**src/rtl/ex_resolve_stage_pkg.sv**
```systemverilog
// Shared definitions for the EX resolve stage: branch encodings,
// exception causes and the control state enum.
package ex_resolve_stage_pkg;

    localparam int         XLEN_DEF    = 32;
    localparam logic [4:0] EXC_CODE_OV = 5'd12;

    typedef enum logic [2:0] {
        BR_NONE = 3'd0,
        BR_BEQ  = 3'd1,
        BR_BNE  = 3'd2,
        BR_BLTZ = 3'd3,
        BR_BGEZ = 3'd4,
        BR_BLEZ = 3'd5,
        BR_BGTZ = 3'd6
    } br_type_e;

    typedef enum logic {
        RUN      = 1'b0,
        EXC_WAIT = 1'b1
    } state_e;

endpackage

```
**src/rtl/ex_resolve_stage_if.sv**
```systemverilog
// Bundle of the EX-side, MEM-side, redirect and exception signals around
// the resolve stage. "slave" is the resolve stage, "master" its environment.
interface ex_resolve_stage_if #(
    parameter int XLEN = 32
);
    logic            ex_valid;
    logic            ex_ready;
    logic            ex_epoch;
    logic [XLEN-1:0] ex_pc;
    logic [2:0]      ex_br_type;
    logic [XLEN-1:0] ex_br_target;
    logic            ex_ovf_trap;
    logic [4:0]      ex_rd;
    logic            ex_reg_write;
    logic [XLEN-1:0] alu_out;
    logic            alu_zero;
    logic            alu_less;
    logic            alu_overflow;
    logic            mem_valid;
    logic            mem_ready;
    logic [XLEN-1:0] mem_alu_out;
    logic [4:0]      mem_rd;
    logic            mem_reg_write;
    logic [XLEN-1:0] mem_pc;
    logic            redirect_valid;
    logic [XLEN-1:0] redirect_pc;
    logic            exc_valid;
    logic            exc_ack;
    logic [XLEN-1:0] exc_epc;
    logic            exc_bd;
    logic [4:0]      exc_code;

    modport slave (
        input  ex_valid, ex_epoch, ex_pc, ex_br_type, ex_br_target, ex_ovf_trap,
               ex_rd, ex_reg_write, alu_out, alu_zero, alu_less, alu_overflow,
               mem_ready, exc_ack,
        output ex_ready, mem_valid, mem_alu_out, mem_rd, mem_reg_write, mem_pc,
               redirect_valid, redirect_pc, exc_valid, exc_epc, exc_bd, exc_code
    );

    modport master (
        output ex_valid, ex_epoch, ex_pc, ex_br_type, ex_br_target, ex_ovf_trap,
               ex_rd, ex_reg_write, alu_out, alu_zero, alu_less, alu_overflow,
               mem_ready, exc_ack,
        input  ex_ready, mem_valid, mem_alu_out, mem_rd, mem_reg_write, mem_pc,
               redirect_valid, redirect_pc, exc_valid, exc_epc, exc_bd, exc_code
    );

endinterface

```
**src/rtl/ex_resolve_stage_branch_cond.sv**
```systemverilog
// Branch condition decode from the ALU Zero/Less flags. Unused encoding 7
// behaves like "no branch".
module branch_cond
    import ex_resolve_stage_pkg::*;
(
    input  logic [2:0] i_br_type,
    input  logic       i_alu_zero,
    input  logic       i_alu_less,
    output logic       o_taken
);

    // Map branch type and flags to the taken decision
    always_comb begin
        o_taken = 1'b0;
        case (i_br_type)
            BR_BEQ:  o_taken = i_alu_zero;
            BR_BNE:  o_taken = !i_alu_zero;
            BR_BLTZ: o_taken = i_alu_less;
            BR_BGEZ: o_taken = !i_alu_less;
            BR_BLEZ: o_taken = i_alu_less || i_alu_zero;
            BR_BGTZ: o_taken = !i_alu_less && !i_alu_zero;
            default: o_taken = 1'b0;
        endcase
    end

endmodule

```
**src/rtl/ex_resolve_stage.sv**
```systemverilog
// EX resolve stage: resolves branches into a one-cycle fetch redirect,
// raises the overflow exception and forwards surviving results to MEM.
// An epoch bit squashes wrong-path instructions; the single instruction
// after a taken branch (delay slot) is always kept.
module ex_resolve_stage
    import ex_resolve_stage_pkg::*;
#(
    parameter int         XLEN   = XLEN_DEF,
    parameter logic [4:0] EXC_OV = EXC_CODE_OV
) (
    input  logic              clk,
    input  logic              rst,
    ex_resolve_stage_if.slave bus
);

    state_e          r_state;
    state_e          w_state_next;
    logic            r_cur_epoch;
    logic            r_ds_pending;
    logic [XLEN-1:0] r_ds_pc;

    logic            r_mem_valid;
    logic [XLEN-1:0] r_mem_alu_out;
    logic [4:0]      r_mem_rd;
    logic            r_mem_reg_write;
    logic [XLEN-1:0] r_mem_pc;
    logic            r_redirect_valid;
    logic [XLEN-1:0] r_redirect_pc;
    logic            r_exc_valid;
    logic [XLEN-1:0] r_exc_epc;
    logic            r_exc_bd;
    logic [4:0]      r_exc_code;

    logic            w_ex_ready;
    logic            w_accept;
    logic            w_live;
    logic            w_taken;
    logic            w_trap;
    logic            w_redirect;
    logic            w_ack;

    branch_cond u_branch_cond (
        .i_br_type  (bus.ex_br_type),
        .i_alu_zero (bus.alu_zero),
        .i_alu_less (bus.alu_less),
        .o_taken    (w_taken)
    );

    // ex_ready is forced low while reset is held so every output reads 0
    assign w_ex_ready = !rst && (r_state == RUN) && (!r_mem_valid || bus.mem_ready);
    assign w_accept   = bus.ex_valid && w_ex_ready;
    assign w_live     = w_accept && ((bus.ex_epoch == r_cur_epoch) || r_ds_pending);
    assign w_trap     = w_live && bus.ex_ovf_trap && bus.alu_overflow;
    assign w_redirect = w_live && w_taken && !w_trap;
    assign w_ack      = (r_state == EXC_WAIT) && bus.exc_ack && r_exc_valid;

    // Next-state logic: enter EXC_WAIT on a trap, leave on acknowledge
    always_comb begin
        w_state_next = r_state;
        case (r_state)
            RUN:      if (w_trap) w_state_next = EXC_WAIT;
            EXC_WAIT: if (w_ack)  w_state_next = RUN;
            default:  w_state_next = RUN;
        endcase
    end

    // Control state register
    always_ff @(posedge clk or posedge rst) begin
        if (rst) r_state <= RUN;
        else     r_state <= w_state_next;
    end

    // Epoch and delay-slot tracking; a taken branch in a delay slot opens a new slot
    always_ff @(posedge clk or posedge rst) begin
        if (rst) begin
            r_cur_epoch  <= 1'b0;
            r_ds_pending <= 1'b0;
            r_ds_pc      <= '0;
        end else if (w_live) begin
            if (w_redirect) begin
                r_cur_epoch  <= !r_cur_epoch;
                r_ds_pending <= 1'b1;
                r_ds_pc      <= bus.ex_pc;
            end else begin
                r_ds_pending <= 1'b0;
            end
        end else if (w_ack) begin
            r_cur_epoch  <= !r_cur_epoch;
            r_ds_pending <= 1'b0;
        end
    end

    // MEM entry: load live non-trapping results, drain when MEM takes the entry
    always_ff @(posedge clk or posedge rst) begin
        if (rst) begin
            r_mem_valid     <= 1'b0;
            r_mem_alu_out   <= '0;
            r_mem_rd        <= '0;
            r_mem_reg_write <= 1'b0;
            r_mem_pc        <= '0;
        end else if (w_live && !w_trap) begin
            r_mem_valid     <= 1'b1;
            r_mem_alu_out   <= bus.alu_out;
            r_mem_rd        <= bus.ex_rd;
            r_mem_reg_write <= bus.ex_reg_write;
            r_mem_pc        <= bus.ex_pc;
        end else if (bus.mem_ready) begin
            r_mem_valid     <= 1'b0;
        end
    end

    // Redirect pulse is a plain register so it lasts exactly one cycle
    always_ff @(posedge clk or posedge rst) begin
        if (rst) begin
            r_redirect_valid <= 1'b0;
            r_redirect_pc    <= '0;
        end else begin
            r_redirect_valid <= w_redirect;
            if (w_redirect) r_redirect_pc <= bus.ex_br_target;
        end
    end

    // Exception request: captured on the trap, held until acknowledged
    always_ff @(posedge clk or posedge rst) begin
        if (rst) begin
            r_exc_valid <= 1'b0;
            r_exc_epc   <= '0;
            r_exc_bd    <= 1'b0;
            r_exc_code  <= '0;
        end else if (w_trap) begin
            r_exc_valid <= 1'b1;
            r_exc_epc   <= r_ds_pending ? r_ds_pc : bus.ex_pc;
            r_exc_bd    <= r_ds_pending;
            r_exc_code  <= EXC_OV;
        end else if (w_ack) begin
            r_exc_valid <= 1'b0;
        end
    end

    assign bus.ex_ready       = w_ex_ready;
    assign bus.mem_valid      = r_mem_valid;
    assign bus.mem_alu_out    = r_mem_alu_out;
    assign bus.mem_rd         = r_mem_rd;
    assign bus.mem_reg_write  = r_mem_reg_write;
    assign bus.mem_pc         = r_mem_pc;
    assign bus.redirect_valid = r_redirect_valid;
    assign bus.redirect_pc    = r_redirect_pc;
    assign bus.exc_valid      = r_exc_valid;
    assign bus.exc_epc        = r_exc_epc;
    assign bus.exc_bd         = r_exc_bd;
    assign bus.exc_code       = r_exc_code;

endmodule

```
**src/flat_wrapper.sv**
```systemverilog
// flat-port wrapper written by rule: the top's interface ports become plain ports
module ex_resolve_stage_flat import ex_resolve_stage_pkg::*;
#(
    parameter int         XLEN   = XLEN_DEF,
    parameter logic [4:0] EXC_OV = EXC_CODE_OV
)
  (clk, rst, bus_ex_valid, bus_ex_epoch, bus_ex_pc, bus_ex_br_type, bus_ex_br_target, bus_ex_ovf_trap, bus_ex_rd, bus_ex_reg_write, bus_alu_out, bus_alu_zero, bus_alu_less, bus_alu_overflow, bus_mem_ready, bus_exc_ack, bus_ex_ready, bus_mem_valid, bus_mem_alu_out, bus_mem_rd, bus_mem_reg_write, bus_mem_pc, bus_redirect_valid, bus_redirect_pc, bus_exc_valid, bus_exc_epc, bus_exc_bd, bus_exc_code);
  ex_resolve_stage_if #(.XLEN(XLEN)) bus_i ();
  input  logic clk;
  input  logic rst;
  input wire logic [$bits(bus_i.ex_valid)-1:0] bus_ex_valid;
  input wire logic [$bits(bus_i.ex_epoch)-1:0] bus_ex_epoch;
  input wire logic [$bits(bus_i.ex_pc)-1:0] bus_ex_pc;
  input wire logic [$bits(bus_i.ex_br_type)-1:0] bus_ex_br_type;
  input wire logic [$bits(bus_i.ex_br_target)-1:0] bus_ex_br_target;
  input wire logic [$bits(bus_i.ex_ovf_trap)-1:0] bus_ex_ovf_trap;
  input wire logic [$bits(bus_i.ex_rd)-1:0] bus_ex_rd;
  input wire logic [$bits(bus_i.ex_reg_write)-1:0] bus_ex_reg_write;
  input wire logic [$bits(bus_i.alu_out)-1:0] bus_alu_out;
  input wire logic [$bits(bus_i.alu_zero)-1:0] bus_alu_zero;
  input wire logic [$bits(bus_i.alu_less)-1:0] bus_alu_less;
  input wire logic [$bits(bus_i.alu_overflow)-1:0] bus_alu_overflow;
  input wire logic [$bits(bus_i.mem_ready)-1:0] bus_mem_ready;
  input wire logic [$bits(bus_i.exc_ack)-1:0] bus_exc_ack;
  output wire logic [$bits(bus_i.ex_ready)-1:0] bus_ex_ready;
  output wire logic [$bits(bus_i.mem_valid)-1:0] bus_mem_valid;
  output wire logic [$bits(bus_i.mem_alu_out)-1:0] bus_mem_alu_out;
  output wire logic [$bits(bus_i.mem_rd)-1:0] bus_mem_rd;
  output wire logic [$bits(bus_i.mem_reg_write)-1:0] bus_mem_reg_write;
  output wire logic [$bits(bus_i.mem_pc)-1:0] bus_mem_pc;
  output wire logic [$bits(bus_i.redirect_valid)-1:0] bus_redirect_valid;
  output wire logic [$bits(bus_i.redirect_pc)-1:0] bus_redirect_pc;
  output wire logic [$bits(bus_i.exc_valid)-1:0] bus_exc_valid;
  output wire logic [$bits(bus_i.exc_epc)-1:0] bus_exc_epc;
  output wire logic [$bits(bus_i.exc_bd)-1:0] bus_exc_bd;
  output wire logic [$bits(bus_i.exc_code)-1:0] bus_exc_code;
  assign bus_i.ex_valid = bus_ex_valid;
  assign bus_i.ex_epoch = bus_ex_epoch;
  assign bus_i.ex_pc = bus_ex_pc;
  assign bus_i.ex_br_type = bus_ex_br_type;
  assign bus_i.ex_br_target = bus_ex_br_target;
  assign bus_i.ex_ovf_trap = bus_ex_ovf_trap;
  assign bus_i.ex_rd = bus_ex_rd;
  assign bus_i.ex_reg_write = bus_ex_reg_write;
  assign bus_i.alu_out = bus_alu_out;
  assign bus_i.alu_zero = bus_alu_zero;
  assign bus_i.alu_less = bus_alu_less;
  assign bus_i.alu_overflow = bus_alu_overflow;
  assign bus_i.mem_ready = bus_mem_ready;
  assign bus_i.exc_ack = bus_exc_ack;
  assign bus_ex_ready = bus_i.ex_ready;
  assign bus_mem_valid = bus_i.mem_valid;
  assign bus_mem_alu_out = bus_i.mem_alu_out;
  assign bus_mem_rd = bus_i.mem_rd;
  assign bus_mem_reg_write = bus_i.mem_reg_write;
  assign bus_mem_pc = bus_i.mem_pc;
  assign bus_redirect_valid = bus_i.redirect_valid;
  assign bus_redirect_pc = bus_i.redirect_pc;
  assign bus_exc_valid = bus_i.exc_valid;
  assign bus_exc_epc = bus_i.exc_epc;
  assign bus_exc_bd = bus_i.exc_bd;
  assign bus_exc_code = bus_i.exc_code;
  ex_resolve_stage #(.XLEN(XLEN), .EXC_OV(EXC_OV)) u_core (.clk(clk), .rst(rst), .bus(bus_i));
endmodule
```
**config.mk**
```make
export PLATFORM = asap7
export DESIGN_NAME = ex_resolve_stage_flat
export DESIGN_NICKNAME = d
export VERILOG_FILES = /design/src/rtl/ex_resolve_stage_pkg.sv /design/src/rtl/ex_resolve_stage_if.sv /design/src/rtl/ex_resolve_stage_branch_cond.sv /design/src/rtl/ex_resolve_stage.sv /design/src/flat_wrapper.sv
export SDC_FILE = /design/constraint.sdc
export NUM_CORES = 1
export LEC_CHECK = 0
export BUFFER_PORTS_ARGS = -buffer_cell BUFx2_ASAP7_75t_R
export CAP_MARGIN = 10
export CORE_MARGIN = 3
export CORE_UTILIZATION = 55
export CORNER = WC
export CTS_BUF_LIST = BUFx8_ASAP7_75t_R
export CTS_CLUSTER_DIAMETER = 25
export CTS_CLUSTER_SIZE = 14
export DETAILED_ROUTE_END_ITERATION = 10
export GPL_TIMING_DRIVEN = 0
export PLACE_DENSITY = 0.83
export SETUP_SLACK_MARGIN = 20.0
export SLEW_MARGIN = 40
export SYNTH_ARGS = -nofsm -noshare
export SYNTH_HDL_FRONTEND = slang
export SYNTH_SLANG_ARGS = --single-unit
```
**constraint.sdc**
```tcl
# times in ps, capacitances in fF
create_clock -name clk -period 1700 [get_ports clk]
set_input_delay 170 -clock clk [delete_from_list [all_inputs] [get_ports clk]]
set_output_delay 170 -clock clk [all_outputs]
set_load 1 [all_outputs]
```
Yosys cells after proc, flatten, opt, wreduce, memory -nomap -nowiden. Index checks and enable logic that the tools add are counted.

Register bits: 174. Word-level logic and storage cells: 64.

Eq/ne operators: 8. Multiplexer cells: 14. Bitwise gates (word level): 1. Reductions and logical operators: 26.

Operator list (number): $mux W32 (1); $logic_and A1 B1 Y1 (12); $mux W1 (11); $eq A3 B3 Y1 const B (3); $eq A3 B2 Y1 const B (2); $logic_not A1 Y1 (6); $pmux W1 S6 (1); $reduce_bool A2 Y1 (3); $reduce_and A2 Y1 (2); $eq A3 B1 Y1 const B (1); $logic_or A1 B1 Y1 (3); $ne A2 B2 Y1 const B (1); $pmux W1 S2 (1); $eq A1 B1 Y1 (1); $not A1 Y1 (1).

Logic depth before layout (Yosys ltp). Gate-level depths: netlist of run 1.

Depth in word-level cells: 11. Depth in mapped cells: 8. Gate-level depth less buffers: 6.

Cells and area by module. Synthesis of run 1 repeated with hierarchy kept, for this count alone.

Cell total of the unflattened synthesis: 849. Area total of the unflattened synthesis: 121.699 µm².

Modules (own cells, without submodules): ex_resolve_stage (times used 1, cells an instance 840, area each 120.781 µm²); branch_cond (times used 1, cells an instance 9, area each 0.919 µm²).

Worst setup path after synthesis of run 1. No wires, ideal clock.

Kind: input -> output. From: in rst. To: out bus_ex_ready. Data arrival time: 1216.5 ps. Slack: 313.5 ps. Stages: 3. Path buffers: 1. Cells stage by stage: INVx1 > OA211x2 > BUFx2.

Cells in the longest elaborated chain, start to end: 3.

Ends and longest elaborated chain: start: declaration (line flat_wrapper.sv:10) `input logic rst;`; $logic_not A1 Y1 (line ex_resolve_stage.sv:50) `assign w_ex_ready = !rst && (r_state == RUN) && (!r_mem_valid || bus.mem_ready);`; $logic_and A1 B1 Y1 (2 in a row) (line ex_resolve_stage.sv:50); end: declaration (line flat_wrapper.sv:25) `output wire logic [$bits(bus_i.ex_ready)-1:0] bus_ex_ready;`.

Every way passes these cells.

Final worst setup path of run 1. Same ends and word-level chain as after synthesis.

==> flow_metrics.tcl, run 1 <==
set metrics [dict create \
    fmax_ghz 1.77 \
    grt_remaining_overflow 0 \
    num_io_pins 259 \
    p_leak_nw 1490 \
    slew_headroom_pct 71.3 \
    grt_max_degree 22 \
    die_y_um 21.0 \
    setup_tns_ps 0 \
    start_util_pct 56.8 \
    min_path_type "reg2reg" \
    dp_hpwl_mm 2.70 \
    status "completed" \
    ys_types 26 \
    clkLatencyLatePin_ps 91 \
    cap_violations 0 \
    drt-vias-per-instance 6.54 \
    worst-slew-pin-transition_ps 91.9 \
    avgSynthCellArea_um2 0.157 \
    avgRoutedWirePerCell_um 2.42 \
    h-tree-depth 4 \
    clockBufferDepth 2 \
    first_pass_iters 4 \
    fp.coreArea_um2 217 \
    ir_worst_vdd_v 0.000973 \
    path_clk_slew_ps 28 \
    drt_iter0_markers 239 \
    worstSetupStartpointType "input pin" \
    m4_length_um 608 \
    critPathArrivalTime_ps 395 \
    num_rows 54 \
    antenna_left 0 \
    ctsResizeCount 0 \
    netlist_instances 784 \
    setup_viol 0 \
    maxSlewViolCount 0 \
    cts_tree "built" \
    syn_area_um2 123 \
    die_w_um 21.0 \
    yosysTopAreaCellShare_pct 53.4 \
    yosysSeqAreaShare_pct 53.4 \
    skew_ps 5.93 \
    areaGrowthSynthToFinish_pct 29.7 \
    dieArea_um2 440 \
    grt.total_usage_pct 8.98 \
    path_delay_family "buffers and inverters" \
    hold_viol_final 0 \
    worstPathCellList "BUFx2 > INVx4 > BUFx12f > OA211x2 > BUFx2 > BUFx2" \
    cpMostUsedCell "BUFx2" \
    portBuffers 255 \
    drc 0 \
    cts_buffers 17 \
    critPathLaunch "rst" \
    power.density_mw_per_mm2 2640 \
    critPathSlowestCell "OA211x2" \
    first_global_vias 8456 \
    layout-drive-gt1-share_pct 37.7 \
    r2r_start "u_core.bus.mem_valid" \
    final_cell_count_no_fill 1363 \
    vias 8909 \
    cts_hold_buf 0 \
    yosys-top-cells-area "DFFASRHQNx1 (53%), AOI211x1 (9.1%), NAND2x1 (7.5%)" \
    cts_setup_buffers 0 \
    crit_fanout 19 \
    routed_wirelength_mm 3.30 \
    worstSetupEndpointType "output port" \
    fin_crit_sh_pct 33.2 \
    hold_start "u_core.bus.exc_code[2]" \
    place.gp.congestion 0.563 \
    grt_pass1_wl_mm 4.92 \
    crit_path_max_incr_delay_ps 57 \
    synth_seq_cells 174 \
    cp.buffers_inverters 5 \
    root_buffer "BUFx8" \
    ys_warn_count 1 \
    period_minus_slack_ps 565 \
    place_inst 1331 \
    cts_sinks 174 \
    num_antenna_cells 0 \
    rsz0062_at_grt "false" \
    critPathKind "in2out" \
    critPathRequiredTime_ps 1530 \
    nets 1357 \
    wl_m2_um 933 \
    yosysTopAreaCell "DFFASRHQNx1" \
    wl_m3_mm 1.45 \
]
-- kinds of logic after synthesis --
kind of cell	after synthesis	share of synthesized area [%]
xor+xnor	2	0.260
compound gates	275	27.4
other cells	2	0.0709
flops	174	53.4
simple gates	120	8.57
buf+inv	211	10.3
-- synth_stat cells --
cell / instances
AND2x2: 3
AND3x1: 2
AO21x1: 36
AO21x2: 1
AO33x2: 1
AOI211x1: 64
AOI21x1: 64
BUFx12f: 7
BUFx2: 44
BUFx3: 4
BUFx4f: 7
DFFASRHQNx1: 174
INVx1: 149
NAND2x1: 106
NOR2x1: 4
NOR3x1: 1
OA211x2: 35
OA21x2: 71
OA33x2: 1
OAI21x1: 2
OR3x1: 3
OR4x1: 1
TIEHIx1: 1
TIELOx1: 1
XNOR2x2: 1
XOR2x2: 1
-- state kept, by name (all words and copies together) (netlist names) --
| signal | cells |
|---|---|
| u_core.bus.exc_epc | 32 |
| u_core.bus.mem_alu_out | 32 |
| u_core.bus.mem_pc | 32 |
| u_core.bus.redirect_pc | 32 |
| u_core.r_ds_pc | 32 |
| u_core.bus.mem_rd | 5 |
| u_core.bus.exc_bd | 1 |
| u_core.bus.exc_code | 1 |
| u_core.bus.exc_valid | 1 |
| u_core.bus.mem_reg_write | 1 |
| u_core.bus.mem_valid | 1 |
| u_core.bus.redirect_valid | 1 |
| u_core.r_cur_epoch | 1 |
| u_core.r_ds_pending | 1 |
| u_core.r_state | 1 |
-- placed cells by master, fill, tap and decap left out, types with 3 or more instances in the layout --
master	instances
INVx5	3
BUFx8	19
INVx1	148
BUFx2	299
AND2x2	3
TIEHIx1	174
AOI211x1	64
BUFx3	4
BUFx12	3
BUFx4f	7
BUFx12f	11
OA21x2	71
AOI21x1	64
TIELOx1	3
DFFASRHQNx1	174
OA211x2	35
NOR2x1	4
AO21x1	36
NAND2x1	106
OR3x1	3
-- power breakdown --
part	internal, mW	switching (mW)
clock network	0.0332	0.0368
registers	0.161	0.0295
logic	0.0845	0.0761
-- metal layers --
| metal | global-route usage [%] | up-vias | share of wire (%) |
|---|---|---|---|
| M6 | 0 | 0 | 0 |
| M1 | - | 3277 | - |
| M3 | 16.4 | 688 | 44 |
| M5 | 4.92 | 0 | 9.2 |
| M7 | 0 | - | 0 |
| M2 | 16.2 | 4773 | 28 |
| M4 | 7.21 | 171 | 18 |
-- worst paths after layout --
check                                                   to  slack (ps)  cells after the start
worst min register to register      u_core.bus.exc_code[2]          81                      1
worst max-delay path                          bus_ex_ready        1135                      6
worst max register to register       u_core.bus.mem_pc[31]        1192                      8
max in group asynchronous            u_core.bus.mem_pc[23]        1415                      5
min in group asynchronous       u_core.bus.redirect_pc[31]          95                      2
worst min-delay path                u_core.bus.exc_code[2]          81                      1
-- stage by stage --
| step | hold WS, ps | utilization (%) | setup WS, ps | power, mW | area (µm²) |
|---|---|---|---|---|---|
| floorplan | 78.2 | - | 313 | 0.293 | 131 |
| global placement | 80.6 | 70.3 | 10.5 | 0.354 | 153 |
| detailed placement | 81.8 | 71.4 | 1114 | 0.357 | 155 |
| CTS | 81.7 | 73.7 | 1134 | 0.426 | 160 |
| global route | 84.8 | 73.7 | 1126 | 0.439 | 160 |
| finish | 81.3 | 73.7 | 1135 | 0.422 | 160 |
-- area by class of cell --
class	count	area [µm²]
well taps	108	3.15
tie cells	177	7.74
multi-input cells	397	44.7
repair buffers	264	20.7
clock inverters	13	1.71
clock buffers	19	3.32
fillers	1126	57.2
inverters	149	6.56
plain buffers	62	6.21
flip-flops and latches	174	66.0
-- worst reg2reg max path, stage delays in order (launching register included) --
cell	delay [ps]
DFFASRHQNx1	109
NOR2x1	30
OR4x1	84
OR3x1	54
BUFx3	40
BUFx4f	47
BUFx3	56
NAND2x1	24
OA21x2	34
No activity file was read; power rests on OpenSTA's default activity.
==> inputs of run 2 (changes only) <==
==> constraint.sdc (replaced) <==
# times in ps, capacitances in fF
create_clock -name clk -period 520 [get_ports clk]
set_input_delay 52 -clock clk [delete_from_list [all_inputs] [get_ports clk]]
set_output_delay 52 -clock clk [all_outputs]
set_load 1 [all_outputs]
==> run 2 against run 1 <==
Effect of this change:
- largest cell class unchanged
- clock skew about the same
- critical path depth up 2
- register-to-register slack worse by 1200 ps
- largest power group unchanged
==> flow_metrics.tcl, run 2 (same netlist as run 1, synthesis figures left out) <==
set metrics [dict create \
    worstSetupStartpointType "flop" \
    clkLatencyLatePin_ps 90 \
    critPathArrivalTime_ps 553 \
    worst_slack_ps 25.8 \
    cts_sinks 174 \
    avgRoutedWirePerCell_um 2.37 \
    cts_buffers 17 \
    cts_tree "built" \
    clockBufferDepth 2 \
    cap_violations 0 \
    layout-drive-gt1-share_pct 42.3 \
    nFillCells 1037 \
    p_leak_nw 1570 \
    layout_common_cells "BUFx2 (407), DFFASRHQNx1 (174), TIEHIx1 (174), INVx1 (148), NAND2x1 (106)" \
    grt_pass1_wl_mm 5.13 \
    drt_iter0_markers 306 \
    layout_commonest_cell "BUFx2" \
    first_pass_iters 4 \
    first_global_vias 8993 \
    crit_fanout 10 \
    skew_ps 5.91 \
    dp_hpwl_mm 2.64 \
    die_w_um 21.0 \
    path_clk_slew_ps 26 \
    fin_crit_sh_pct 95.0 \
    start_util_pct 56.8 \
    worst-slew-pin-transition_ps 94.5 \
    die_y_um 21.0 \
    ir_worst_vdd_v 0.00310 \
    areaGrowthSynthToFinish_pct 35.1 \
    num_io_pins 259 \
    drc 0 \
    h-tree-depth 4 \
    status "completed" \
    maxSlewViolCount 0 \
    grt_max_degree 57 \
    fp.coreArea_um2 217 \
    num_antenna_cells 0 \
    nets 1459 \
    dpl_worst_slack_ps 17.6 \
    critPathKind "reg2reg" \
    critPathRequiredTime_ps 579 \
    fmax_ghz 2.02 \
    setup_viol 0 \
    hold_viol_final 0 \
    worstSetupEndpointType "flop" \
    rsz0062_at_grt "true" \
    grt.total_usage_pct 9.32 \
    min_path_type "in2async" \
    dieArea_um2 440 \
    antenna_left 0 \
    setup_tns_ps 0 \
    grt_remaining_overflow 0 \
    drt-vias-per-instance 6.49 \
    routed_wirelength_mm 3.46 \
    portBuffers 255 \
    power.density_mw_per_mm2 8300 \
    num_rows 54 \
    vias 9506 \
    root_buffer "BUFx8" \
    slew_headroom_pct 70.5 \
    period_minus_slack_ps 494 \
    place.gp.congestion 0.571 \
]
==> run 2: repair_timing <==
action,in CTS,in global routing
setup buffers,1,1
pin swaps,0,1
gates resized for setup,0,1
endpoints found under the hold margin,166,0
setup endpoints to repair,42,107
hold buffers,106,0
==> run 2: per-stage QoR <==
step | util [%] | cell area (µm²) | hold WS, ps | instances | power, mW
finish | 76.8 | 167 | 16.2 | 1464 | 1.38
global route | 76.8 | 167 | 10.6 | 1464 | 1.44
CTS | 76.7 | 167 | 13.0 | 1463 | 1.39
detailed placement | 71.0 | 154 | 75.4 | 1325 | 1.16
global placement | 70.4 | 153 | 74.0 | 1322 | 1.15
floorplan | - | 131 | 44.5 | 959 | 0.951
==> run 2: worst paths after layout <==
| path | from | end | slack, ps | cells past startpoint |
|---|---|---|---|---|
| min | rst | u_core.r_cur_epoch | 16 | 3 |
| max reg2reg | u_core.r_state | u_core.bus.mem_rd[4] | 26 | 8 |
| min reg2reg | u_core.bus.exc_code[2] | u_core.bus.exc_code[2] | 83 | 1 |
| max | u_core.r_state | u_core.bus.mem_rd[4] | 26 | 8 |
| max in group asynchronous | rst | u_core.bus.exc_epc[19] | 343 | 5 |
| min in group clk | bus_ex_br_target[28] | u_core.bus.redirect_pc[28] | 17 | 4 |
==> run 2: area by class of cell <==
type	instances	area, µm²	share of cell area (%)
flip-flops and latches	174	66.0	39.5
multi-input cells	397	44.7	26.8
repair buffers	366	27.8	16.6
tie cells	177	7.74	4.64
inverters	149	6.71	4.02
plain buffers	62	6.21	3.72
clock buffers	19	3.32	1.99
well taps	108	3.15	1.89
clock inverters	12	1.30	0.778
==> run 2: critical path, cell delays in order, from the launching register on <==
cell and delay (ps):
DFFASRHQNx1 106, INVx2 26, OR4x1 78, OR3x1 52
BUFx3 40, BUFx4f 45, BUFx3 53, NAND2x1 23
OA21x2 34
==> run 2: where the power goes <==
part	internal (mW)	switching, mW	total, mW
logic	0.284	0.256	0.541
clock network	0.106	0.115	0.221
registers	0.525	0.0970	0.623
total	0.915	0.468	1.38
==> run 2: routing by layer <==
metal / wire [µm] / up-vias / global-route usage, %
M1: - / 3480 / -
M7: 0 / - / 0
M2: 984 / 5093 / 17.2
M4: 592 / 175 / 6.30
M5: 258 / 2 / 4.27
M6: 3 / 0 / 0
M3: 1630 / 756 / 18.3
==> inputs of run 3 (changes only) <==
--- a/config.mk
+++ b/config.mk
@@ -7,15 +7,16 @@
 export LEC_CHECK = 0
 export BUFFER_PORTS_ARGS = -buffer_cell BUFx2_ASAP7_75t_R
 export CAP_MARGIN = 10
+export CORE_ASPECT_RATIO = 1.75
 export CORE_MARGIN = 3
-export CORE_UTILIZATION = 55
+export CORE_UTILIZATION = 40
 export CORNER = WC
 export CTS_BUF_LIST = BUFx8_ASAP7_75t_R
 export CTS_CLUSTER_DIAMETER = 25
 export CTS_CLUSTER_SIZE = 14
 export DETAILED_ROUTE_END_ITERATION = 10
 export GPL_TIMING_DRIVEN = 0
-export PLACE_DENSITY = 0.83
+export PLACE_DENSITY = 0.67
 export SETUP_SLACK_MARGIN = 20.0
 export SLEW_MARGIN = 40
 export SYNTH_ARGS = -nofsm -noshare
==> constraint.sdc (replaced) <==
# times in ps, capacitances in fF
create_clock -name clk -period 451 [get_ports clk]
set_input_delay 45.1 -clock clk [delete_from_list [all_inputs] [get_ports clk]]
set_output_delay 45.1 -clock clk [all_outputs]
set_load 1 [all_outputs]
==> run 3 against run 2 <==
Effect of this change:
- utilization decreased by 20 points
- sequential share of layout area decreased by 1.5 points
- flip-flop and latch count unchanged
- cell area increased by 3.9%
- clock power increased by 14%
- fmax increased by 11%
- global-route usage decreased by 1.8 points
- die area increased by 28%
==> flow_metrics.tcl, run 3 (same netlist as run 1, synthesis figures left out) <==
set metrics [dict create \
    die_w_um 19.3 \
    rsz0062_at_grt "true" \
    die_y_um 29.2 \
    critPathCapture "u_core.bus.redirect_pc[25]" \
    p_leak_nw 1710 \
    num_rows 85 \
    first_pass_iters 3 \
    vias 9404 \
    layout-drive-gt1-share_pct 43.9 \
    power.density_mw_per_mm2 9360 \
    nFillCells 1574 \
    cap_violations 0 \
    maxSlewViolCount 0 \
    num_io_pins 259 \
    first_global_vias 8820 \
    routed_wirelength_mm 3.61 \
    grt_pass1_wl_mm 5.29 \
    portBuffers 255 \
    multi_input_area_um2 45.4 \
    worst-slew-pin-transition_ps 128 \
    num_antenna_cells 0 \
    avgRoutedWirePerCell_um 2.34 \
    final_cell_count_no_fill 1545 \
    layout_commonest_cell "BUFx2" \
    fmax_ghz 2.24 \
    seq_area_um2 66.0 \
    r2r_cells 8 \
    post-route-util_pct 57.1 \
    drt-vias-per-instance 6.09 \
    nets 1478 \
    h-tree-depth 4 \
    grt.total_usage_pct 7.55 \
    skew_ps 7.87 \
    cts_sinks 174 \
    clockBufferDepth 2 \
    r2r_start "u_core.r_cur_epoch" \
    wl_m2_mm 1.31 \
    cts_tree "built" \
    critPathKind "reg2reg" \
    ir_worst_vdd_v 0.00273 \
    dpl_worst_slack_ps -34.2 \
    postPlaceCellArea_um2 157 \
    wl_m3_mm 1.58 \
    worstSetupEndpointType "flop" \
    r2r-end "u_core.bus.redirect_pc[25]" \
    drt_iter0_markers 211 \
    period_minus_slack_ps 446 \
    holdPathStages 4 \
    fin_crit_sh_pct 98.8 \
    setup_viol 0 \
    critPathRequiredTime_ps 512 \
    status "completed" \
    clkLatencyLatePin_ps 95 \
    design_area_um2 173 \
    start_util_pct 40.7 \
    critPathLaunch "u_core.r_cur_epoch" \
    cts_buffers 17 \
    slew_headroom_pct 59.9 \
    worstSetupStartpointType "flop" \
    grt_remaining_overflow 0 \
    path_clk_slew_ps 29 \
    place.gp.congestion 0.549 \
    fp.coreArea_um2 304 \
    place_inst 1386 \
    root_buffer "BUFx8" \
    antenna_left 0 \
    grt_max_degree 64 \
    dp_hpwl_mm 2.74 \
    critPathArrivalTime_ps 507 \
    worst_slack_ps 5.23 \
    m4_length_um 558 \
    drc 0 \
    hold_start "bus_ex_br_target[22]" \
    areaGrowthSynthToFinish_pct 40.4 \
    hold_viol_final 0 \
    crit_fanout 6 \
    setup_tns_ps 0 \
    reg2reg_slack_ps 5 \
    layout_common_cells "BUFx2 (405), DFFASRHQNx1 (174), TIEHIx1 (174), INVx1 (148), NAND2x1 (96)" \
    dieArea_um2 564 \
    min_path_type "in2reg" \
]
run 3: changes by cell type in the layout (fill, tap and decap cells not counted), moves of 2 or more:
| cell | previous run | this run |
|---|---|---|
| BUFx4f | 7 | 1 |
| BUFx6f | 0 | 3 |
| NAND2x2 | 0 | 10 |
| BUFx3 | 4 | 13 |
| NAND2x1 | 106 | 96 |
| BUFx2 | 407 | 405 |
| BUFx12f | 7 | 22 |
run 3: metrics by stage:
step / power (mW) / hold WS [ps]
2_1_floorplan: 1.11 / 37.6
3_3_place_gp: 1.35 / 67.9
3_5_place_dp: 1.35 / 68.7
4_1_cts: 1.63 / 0.700
5_1_grt: 1.69 / 0.132
6_report: 1.62 / 4.14
run 3: power breakdown:
part           switching [mW]  internal, mW
combinational           0.300         0.351
sequential              0.112         0.606
clock                   0.134         0.117
total                   0.547          1.07
run 3: per-layer routing:
metal  global-route usage [%]  share of wire [%]
M7                          0                  0
M6                          0                  0
M5                       2.67                4.4
M4                       5.19                 15
M3                       13.7                 44
M2                       15.8                 36
run 3: worst min path at each step:
stage,endpoint,slack (ps)
after detailed placement,u_core.bus.mem_valid,69
after floorplan,u_core.bus.mem_valid,38
after global routing,u_core.bus.redirect_pc[27],0.1
after CTS,u_core.bus.redirect_pc[29],0.7
final,u_core.bus.redirect_pc[22],4
after global placement,u_core.bus.mem_valid,68
run 3: timing repair:
action                                 4_1_cts  5_1_grt
setup endpoints to repair                  164      148
pin swaps                                    2        1
gates cloned                                 2        7
endpoints found under the hold margin      189       10
setup buffers                               10        0
hold buffers                               106        3
resized for setup                           25       20
run 3: worst max-delay path, cell delays in order, from the launching register on:
cell and delay [ps]:
DFFASRHQNx1 93, XNOR2x2 60, AND2x4 29, OR3x1 49, BUFx6f 34, AO21x2 51
BUFx6f 41, BUFx12f 32, AOI21x1 18
run 3: area by class of cell:
| cell class | instances | area share, % |
|---|---|---|
| Tie cell | 177 | 4.47 |
| Multi-Input combinational cell | 397 | 26.2 |
| Clock buffer | 18 | 1.82 |
| Inverter | 149 | 3.87 |
| Buffer | 62 | 4.42 |
| Sequential cell | 174 | 38.1 |
| Tap cell | 170 | 2.86 |
| Clock inverter | 13 | 0.774 |
| Timing Repair Buffer | 385 | 17.5 |
